--- config.mk ---
export PLATFORM = asap7
export DESIGN_NAME = unidade_controle_multiciclo
export DESIGN_NICKNAME = d
export VERILOG_FILES = /design/src/rtl/unidade_controle_multiciclo.sv
export SDC_FILE = /design/constraint.sdc
export NUM_CORES = 1
export LEC_CHECK = 0
export ABC_CLOCK_PERIOD_IN_PS = 460
export BUFFER_PORTS_ARGS = -buffer_cell BUFx2_ASAP7_75t_R
export CAP_MARGIN = 20
export CORE_MARGIN = 1
export CORE_UTILIZATION = 61
export CORNER = TC
export CTS_BUF_LIST = BUFx8_ASAP7_75t_R
export DETAILED_ROUTE_END_ITERATION = 8
export HOLD_SLACK_MARGIN = 2.0
export PLACE_DENSITY = 0.89
export SLEW_MARGIN = 20
export SYNTH_ARGS = -nofsm -noshare
export SYNTH_HDL_FRONTEND = slang
export SYNTH_SLANG_ARGS = --single-unit
--- constraint.sdc ---
# times in ps, capacitances in fF
create_clock -name clock -period 460 [get_ports clock]
set_input_delay 69 -clock clock [delete_from_list [all_inputs] [get_ports clock]]
set_output_delay 69 -clock clock [all_outputs]
set_load 2 [all_outputs]
--- src/rtl/unidade_controle_multiciclo.sv ---
// Multicycle RISC-V control unit: Moore FSM sequencing lw, sw, R, I, beq, jal.
// Also drives ALU control, immediate select, a retired counter and an error flag.
module unidade_controle_multiciclo #(
  parameter int LARGURA_CONTADOR = 32
) (
  input  logic                        clock,
  input  logic                        reset,
  input  logic [6:0]                  opcode,
  input  logic [2:0]                  funct3,
  input  logic                        funct7_5,
  input  logic                        zero,
  output logic                        pc_escrita,
  output logic                        ir_escrita,
  output logic                        selecao_endereco,
  output logic                        mem_escrita,
  output logic                        reg_escrita,
  output logic [1:0]                  selecao_resultado,
  output logic [1:0]                  selecao_ula_a,
  output logic [1:0]                  selecao_ula_b,
  output logic [2:0]                  controle_ula,
  output logic [1:0]                  selecao_imediato,
  output logic [3:0]                  estado,
  output logic                        instrucao_invalida,
  output logic [LARGURA_CONTADOR-1:0] contador_instrucoes
);

  localparam logic [6:0] OP_LW  = 7'b0000011;
  localparam logic [6:0] OP_SW  = 7'b0100011;
  localparam logic [6:0] OP_R   = 7'b0110011;
  localparam logic [6:0] OP_I   = 7'b0010011;
  localparam logic [6:0] OP_JAL = 7'b1101111;
  localparam logic [6:0] OP_BEQ = 7'b1100011;

  typedef enum logic [3:0] {
    BUSCA           = 4'd0,
    DECODIFICA      = 4'd1,
    END_MEM         = 4'd2,
    LE_MEM          = 4'd3,
    ESCREVE_MEM_REG = 4'd4,
    ESCREVE_MEM     = 4'd5,
    EXEC_R          = 4'd6,
    ESCREVE_ULA     = 4'd7,
    EXEC_I          = 4'd8,
    JAL             = 4'd9,
    BEQ             = 4'd10,
    ERRO            = 4'd11
  } estado_t;

  estado_t    estado_atual;
  estado_t    proximo;
  logic [1:0] aluop;
  logic       pc_update;
  logic       branch;
  logic       retira;

  assign estado = estado_atual;

  // Retirement happens in the last state of each instruction path.
  assign retira = (estado_atual == ESCREVE_MEM_REG) ||
                  (estado_atual == ESCREVE_MEM) ||
                  (estado_atual == ESCREVE_ULA) ||
                  (estado_atual == BEQ);

  always_ff @(posedge clock) begin
    if (reset) begin
      estado_atual        <= BUSCA;
      instrucao_invalida  <= 1'b0;
      contador_instrucoes <= '0;
    end else begin
      estado_atual <= proximo;
      if (proximo == ERRO)
        instrucao_invalida <= 1'b1;
      if (retira)
        contador_instrucoes <= contador_instrucoes
                               + LARGURA_CONTADOR'(1);
    end
  end

  always_comb begin
    proximo           = ERRO;
    ir_escrita        = 1'b0;
    selecao_endereco  = 1'b0;
    mem_escrita       = 1'b0;
    reg_escrita       = 1'b0;
    selecao_resultado = 2'b00;
    selecao_ula_a     = 2'b00;
    selecao_ula_b     = 2'b00;
    aluop             = 2'b00;
    pc_update         = 1'b0;
    branch            = 1'b0;
    case (estado_atual)
      BUSCA: begin
        ir_escrita        = 1'b1;
        selecao_ula_b     = 2'b10;
        selecao_resultado = 2'b10;
        pc_update         = 1'b1;
        proximo           = DECODIFICA;
      end
      DECODIFICA: begin
        selecao_ula_a = 2'b01;
        selecao_ula_b = 2'b01;
        unique case (1'b1)
          (opcode == OP_LW),
          (opcode == OP_SW):  proximo = END_MEM;
          (opcode == OP_R):   proximo = EXEC_R;
          (opcode == OP_I):   proximo = EXEC_I;
          (opcode == OP_JAL): proximo = JAL;
          (opcode == OP_BEQ): proximo = BEQ;
          default:            proximo = ERRO;
        endcase
      end
      END_MEM: begin
        selecao_ula_a = 2'b10;
        selecao_ula_b = 2'b01;
        proximo       = (opcode == OP_LW) ? LE_MEM : ESCREVE_MEM;
      end
      LE_MEM: begin
        selecao_endereco = 1'b1;
        proximo          = ESCREVE_MEM_REG;
      end
      ESCREVE_MEM_REG: begin
        selecao_resultado = 2'b01;
        reg_escrita       = 1'b1;
        proximo           = BUSCA;
      end
      ESCREVE_MEM: begin
        selecao_endereco = 1'b1;
        mem_escrita      = 1'b1;
        proximo          = BUSCA;
      end
      EXEC_R: begin
        selecao_ula_a = 2'b10;
        aluop         = 2'b10;
        proximo       = ESCREVE_ULA;
      end
      ESCREVE_ULA: begin
        reg_escrita = 1'b1;
        proximo     = BUSCA;
      end
      EXEC_I: begin
        selecao_ula_a = 2'b10;
        selecao_ula_b = 2'b01;
        aluop         = 2'b10;
        proximo       = ESCREVE_ULA;
      end
      JAL: begin
        selecao_ula_a = 2'b01;
        selecao_ula_b = 2'b10;
        pc_update     = 1'b1;
        proximo       = ESCREVE_ULA;
      end
      BEQ: begin
        selecao_ula_a = 2'b10;
        aluop         = 2'b01;
        branch        = 1'b1;
        proximo       = BUSCA;
      end
      ERRO:    proximo = ERRO;
      default: proximo = ERRO;
    endcase
  end

  assign pc_escrita = pc_update | (branch & zero);

  // Only R-type (opcode[5]=1) can turn funct3=000 into a subtraction.
  always_comb begin
    controle_ula = 3'b000;
    case (aluop)
      2'b00: controle_ula = 3'b000;
      2'b01: controle_ula = 3'b001;
      2'b10: begin
        case (funct3)
          3'b000:
            controle_ula = ({opcode[5], funct7_5} == 2'b11)
                           ? 3'b001 : 3'b000;
          3'b010:  controle_ula = 3'b101;
          3'b110:  controle_ula = 3'b011;
          3'b111:  controle_ula = 3'b010;
          default: controle_ula = 3'b000;
        endcase
      end
      default: controle_ula = 3'b000;
    endcase
  end

  always_comb begin
    selecao_imediato = 2'b00;
    unique case (1'b1)
      (opcode == OP_SW):  selecao_imediato = 2'b01;
      (opcode == OP_BEQ): selecao_imediato = 2'b10;
      (opcode == OP_JAL): selecao_imediato = 2'b11;
      default:            selecao_imediato = 2'b00;
    endcase
  end

endmodule

### Word level (Yosys, flattened, before mapping)

Index checks and enable logic that the tools add are counted.

* $add $sub $neg: 1
* equal/unequal tests: 23
* multiplexer cells: 17
* bitwise operators: 2
* reduce and logical (&&, ||, !) cells: 15

Operators by type and width (number)
* $add 32x1->32 const B: 1
* $pmux 4 s6: 1
* $pmux 4 s5: 1
* $eq 4x3->1 const B: 4
* $eq 4x4->1 const B: 4
* $pmux 2 s2: 4
* $eq 7x6->1 const B: 2
* $eq 7x7->1 const B: 2
* $pmux 3 s4: 1
* $reduce_or 2->1: 6
* $eq 4x2->1 const B: 2
* $reduce_or 4->1: 2
* $eq 7x2->1 const B: 1
* $eq 7x5->1 const B: 1
* $mux 1: 7
* $eq 3x3->1 const B: 2
* $pmux 2 s3: 1
* $pmux 3 s2: 1
* $reduce_or 3->1: 2
* $eq 2x2->1 const B: 2
* $eq 4x1->1 const B: 1
* $logic_not 4->1: 1
* $eq 3x2->1 const B: 1
* $logic_not 3->1: 1
* 5 further kinds: 7

* register bits after elaboration: 37
* input port bits: 14

### Logic depth before layout (Yosys ltp)

* depth after elaboration: 5
* gate-level depth with buffers: 8
* depth with buffers taken out: 5

### Worst setup path after synthesis

No wires, ideal clock.

* path kind: register -> register
* start: register contador_instrucoes[8]
* end: register contador_instrucoes[25]
* library setup time: 17.9 ps
* data arrival time: 258.4 ps
* required time: 442.1 ps
* setup slack: 183.7 ps
* stages on the path, launching flop included: 7
* period minus slack after synthesis: 276.3 ps
* cell sequence: DFFHQNx1 > OR4x2 > OR2x6 > BUFx12f > NOR2x1 > AND5x1 > OA21x2

* longest elaborated chain between the ends: 1

RTL lines
* start: declaration: line 24 `output logic [LARGURA_CONTADOR-1:0] contador_instrucoes`
* start signal: assignment: line 74 `contador_instrucoes <= contador_instrucoes`
* $add 32x1->32: line 75 `+ LARGURA_CONTADOR'(1);`

No other way between the ends.
A chain may end at the register's enable or synchronous reset.

### Final worst setup path

* start: register estado_atual[1], in the netlist estado[1]
* end: output port controle_ula[2]

* longest elaborated chain between the ends: 5
* elaborated cells between the ends (all ways): 8
* those cells by class: 5 x eq/ne; 2 x mux; 1 x reduce/logical

RTL lines
* start: declaration: line 49 `estado_t estado_atual;`
* start signal: assignment: line 70 `estado_atual <= proximo;`
* $eq 4x4->1 / $eq 4x3->1 (equally long branches): line 91 `case (estado_atual)`
* $reduce_or 2->1 (no line)
* $pmux 2 s2 *: line 91
* $eq 2x2->1 / $eq 2x1->1 (equally long branches): line 168 `case (aluop)`
* $pmux 3 s2 *: line 168
* end: declaration: line 20 `output logic [2:0] controle_ula,`

Mark *: on every way between the ends. The rest lies on a longest branch, timed or not.

==> flow_metrics.env <==
export IMPL_power_share_sequential_pct=33.6
export IMPL_worst_slew_pin_slew_ps=179.4
export IMPL_setup_violations=0
export IMPL_peakVddDrop_uv=2642
export IMPL_final_hold_violation_count=0
export IMPL_cp_end_kind="output port"
export IMPL_final_setup_tns_ps=0
export IMPL_p_int_uw=232.6
export IMPL_ys_types=37
export IMPL_r2r_slack_ps=84
export IMPL_critPathLaunchType="flop"
export IMPL_p_sw_uw=129.9
export IMPL_yosys_register_bits=37
export IMPL_min_period_ps=380.0
export IMPL_final_nets=388
export IMPL_wl_m4_um=87
export IMPL_hp_class="in -> reg"
export IMPL_grt_max_degree=27
export IMPL_syn_num_nets=330
export IMPL_p_clk_share_pct=21.5
export IMPL_num_vias=3023
export IMPL_syn_area_per_cell_um2=0.1169
export IMPL_comb_power_share_pct=45.0
export IMPL_drive_above_1_share_pct=38.13
export IMPL_wl_per_cell_um=1.652
export IMPL_grt_total_usage_pct=9.085
export IMPL_synthXorXnorAreaFrac_pct=3.078
export IMPL_overflow=0
export IMPL_hpwl_um=539.9
export IMPL_area_delta_synth_final_pct=16.22
export IMPL_design_area_um2=42.94
export IMPL_crit_slowest_cell="DFFHQNx1"
export IMPL_status="finished, final reports clean"
export IMPL_gp_congestion=0.5731
export IMPL_fmax_ghz=2.632
export IMPL_path_max_fanout=16
export IMPL_num_rows=28
export IMPL_finalCritPeriodShare_pct=82.61
export IMPL_cts_htree_levels=2
export IMPL_cp_common_cell="OR3x1"
export IMPL_cp_data_required_time_ps=391
export IMPL_wirelength_um=712
export IMPL_clockBufferDepth=2
export IMPL_multi_input_area_um2=21.84
export IMPL_synth_simple_gate_area_share_pct=34.21
export IMPL_wl_m3_um=333
export IMPL_dieArea_um2=95.69
export IMPL_grt_pass1_vias=2742
export IMPL_rsz0062_at_grt="false"
export IMPL_ys_seq_area_share_pct=29.20
export IMPL_die_w_um=9.782
export IMPL_clkTransAtPathRegs_ps=15
export IMPL_cts_hold_buffers=0
export IMPL_postCtsSetupRepairBufs=0
export IMPL_crit_family="flip-flops"
export IMPL_syn_inst=316
export IMPL_firstDrtPassIters=3
export IMPL_fill_cells=320
export IMPL_core_area_um2=58.38
export IMPL_n_antenna_cell=0
export IMPL_fp_dieH_um=9.782
export IMPL_synth_area_um2=36.95
export IMPL_worstPathBufferInverterCount=3
export IMPL_placed_area_um2=41.77
export IMPL_drt_m2_wl_um=264
export IMPL_ant_nets=0
export IMPL_synthAdderAreaFrac_pct=0
export IMPL_cts_buffers=5
export IMPL_swShare_pct=35.82
export IMPL_max_slew_margin_pct=43.94
export IMPL_synth_comb_area_leader="simple AND/OR/NAND/NOR gates"
export IMPL_max_stage_delay_ps=106
export IMPL_ctsRootBufferMaster="BUFx8"
export IMPL_cts_resized=0
export IMPL_tritoncts="built"
export IMPL_io_pins=67
export IMPL_io_buffer_count=66
export IMPL_maxCapViolations=0
export IMPL_finalClockSkew_ps=2.085
export IMPL_initial_core_util_pct=63.29
export IMPL_drtIter0Drc=47
export IMPL_grt_pass1_wl_um=1177
export IMPL_regArea_um2=10.79
export IMPL_maxSlewViolCount=0
export IMPL_path_class="reg -> out"
export IMPL_yosys_warnings=1
export IMPL_clkLatencyLatePin_ps=47
export IMPL_utilization_pct=73.55
export IMPL_powerDensity_nw_per_um2=8443
export IMPL_finalPower_uw=362.5
export IMPL_path_cells="INVx5 -> OR3x1 -> AO21x1 -> OR3x1 -> INVx1 -> BUFx2"
export IMPL_clkSinkCount=37
export IMPL_leakage_nw=40.98
export IMPL_drc=0
export IMPL_crit_arrival_ps=311
export IMPL_avgViaCountPerCell=7.014
export IMPL_synth_compound_area_share_pct=21.82
-- final timing paths --
path,startpoint,to,cells past startpoint
max,estado[1]$_SDFF_PP0_,controle_ula[2],6
max reg2reg,estado[1]$_SDFF_PP0_,contador_instrucoes[21]$_SDFFE_PP0P_,5
min,opcode[4],estado[2]$_SDFF_PP0_,3
min reg2reg,instrucao_invalida$_SDFFE_PP0P_,instrucao_invalida$_SDFFE_PP0P_,2
-- kinds of logic after synthesis --
logic type,Yosys count
compound gates,69
xor+xnor,7
buf+inv,69
flops,37
simple gates,134
-- Yosys cell counts --
library cell | number | area (um^2)
AND4x1 | 11 | 1.123
AOI21x1 | 4 | 0.4666
OA21x2 | 16 | 1.633
OR4x2 | 2 | 0.2333
OA211x2 | 8 | 0.9331
OAI21x1 | 13 | 1.516
OA31x2 | 5 | 1.094
AO21x1 | 15 | 1.312
INVx5 | 2 | 0.2041
INVx2 | 1 | 0.05832
XNOR2x1 | 1 | 0.1750
BUFx2 | 11 | 0.8019
OR2x6 | 1 | 0.1750
AND5x1 | 5 | 0.5832
AO21x2 | 2 | 0.2041
AND3x1 | 26 | 2.274
INVx3 | 1 | 0.07290
OR3x1 | 28 | 2.449
BUFx12f | 1 | 0.2624
NAND2x1 | 9 | 0.7873
DFFHQNx1 | 37 | 10.79
BUFx6f | 5 | 0.7290
AO32x1 | 3 | 0.3499
XOR2x2 | 1 | 0.1604
INVx1 | 46 | 2.012
XNOR2x2 | 5 | 0.8019
OR2x2 | 10 | 0.8748
AO31x2 | 1 | 0.2333
NOR3x1 | 3 | 0.4811
AOI211x1 | 1 | 0.1750
OAI22x1 | 1 | 0.1458
AND3x2 | 2 | 0.2041
AND2x2 | 9 | 0.7873
OR5x1 | 1 | 0.1166
NOR2x1 | 14 | 1.225
BUFx3 | 2 | 0.1750
OR4x1 | 13 | 1.327
-- registers in the layout, indices dropped and copies added, names as in the netlist --
signal               cells
contador_instrucoes     32
estado                   4
instrucao_invalida       1
-- metal layers --
metal / track usage, % / part of all wire, % / vias to the layer above
M1: - / - / 1212
M2: 20.13 / 37 / 1585
M3: 17.16 / 47 / 196
M4: 4.147 / 12 / 30
M5: 3.013 / 3.7 / 0
M6: 0 / 0 / 0
M7: 0 / 0 / -
-- tightest hold or removal path, cell delays in order --
cell and delay (ps):
BUFx2 19, OAI21x1 9, AOI21x1 9
-- power groups by stage --
stage	clock network [mW]	registers [mW]	logic [mW]
after floorplan	0	0.118	0.140
after CTS	0.0785	0.122	0.164
after detailed placement	0	0.125	0.162
after global routing	0.0808	0.123	0.170
final	0.0778	0.122	0.163
after global placement	0	0.125	0.162
-- area by class of cell --
cell class              count  share of cell area [%]
clock buffers               6                   2.445
clock inverters             2                  0.2716
inverters                  50                   5.467
multi-input cells         210                   50.87
flip-flops and latches     37                   25.13
well taps                  56                   3.803
repair buffers             70                   12.02
-- cells in the final DEF (no fill, tap or decap), types with 3 or more instances in the layout --
cell type  count
BUFx2         66
INVx1         47
DFFHQNx1      37
OR3x1         28
AND3x1        26
OA21x2        16
AO21x1        15
NOR2x1        14
OR4x1         13
OAI21x1       13
AND4x1        11
OR2x2         10
NAND2x1        9
AND2x2         9
OA211x2        8
BUFx8          6
XNOR2x2        5
AND5x1         5
OA31x2         5
AOI21x1        4
BUFx3          4
NOR3x1         3
AO32x1         3
-- per-stage QoR --
| step | setup slack (ps) | cells | hold slack [ps] |
|---|---|---|---|
| after floorplan | 183.7 | 316 | 64.02 |
| after global placement | 87.54 | 423 | 64.25 |
| after detailed placement | 81.52 | 423 | 64.51 |
| after CTS | 82.04 | 431 | 45.79 |
| after global routing | 69.94 | 431 | 47.43 |
| final | 80.00 | 431 | 46.49 |
(Power assumes the default switching activity.)
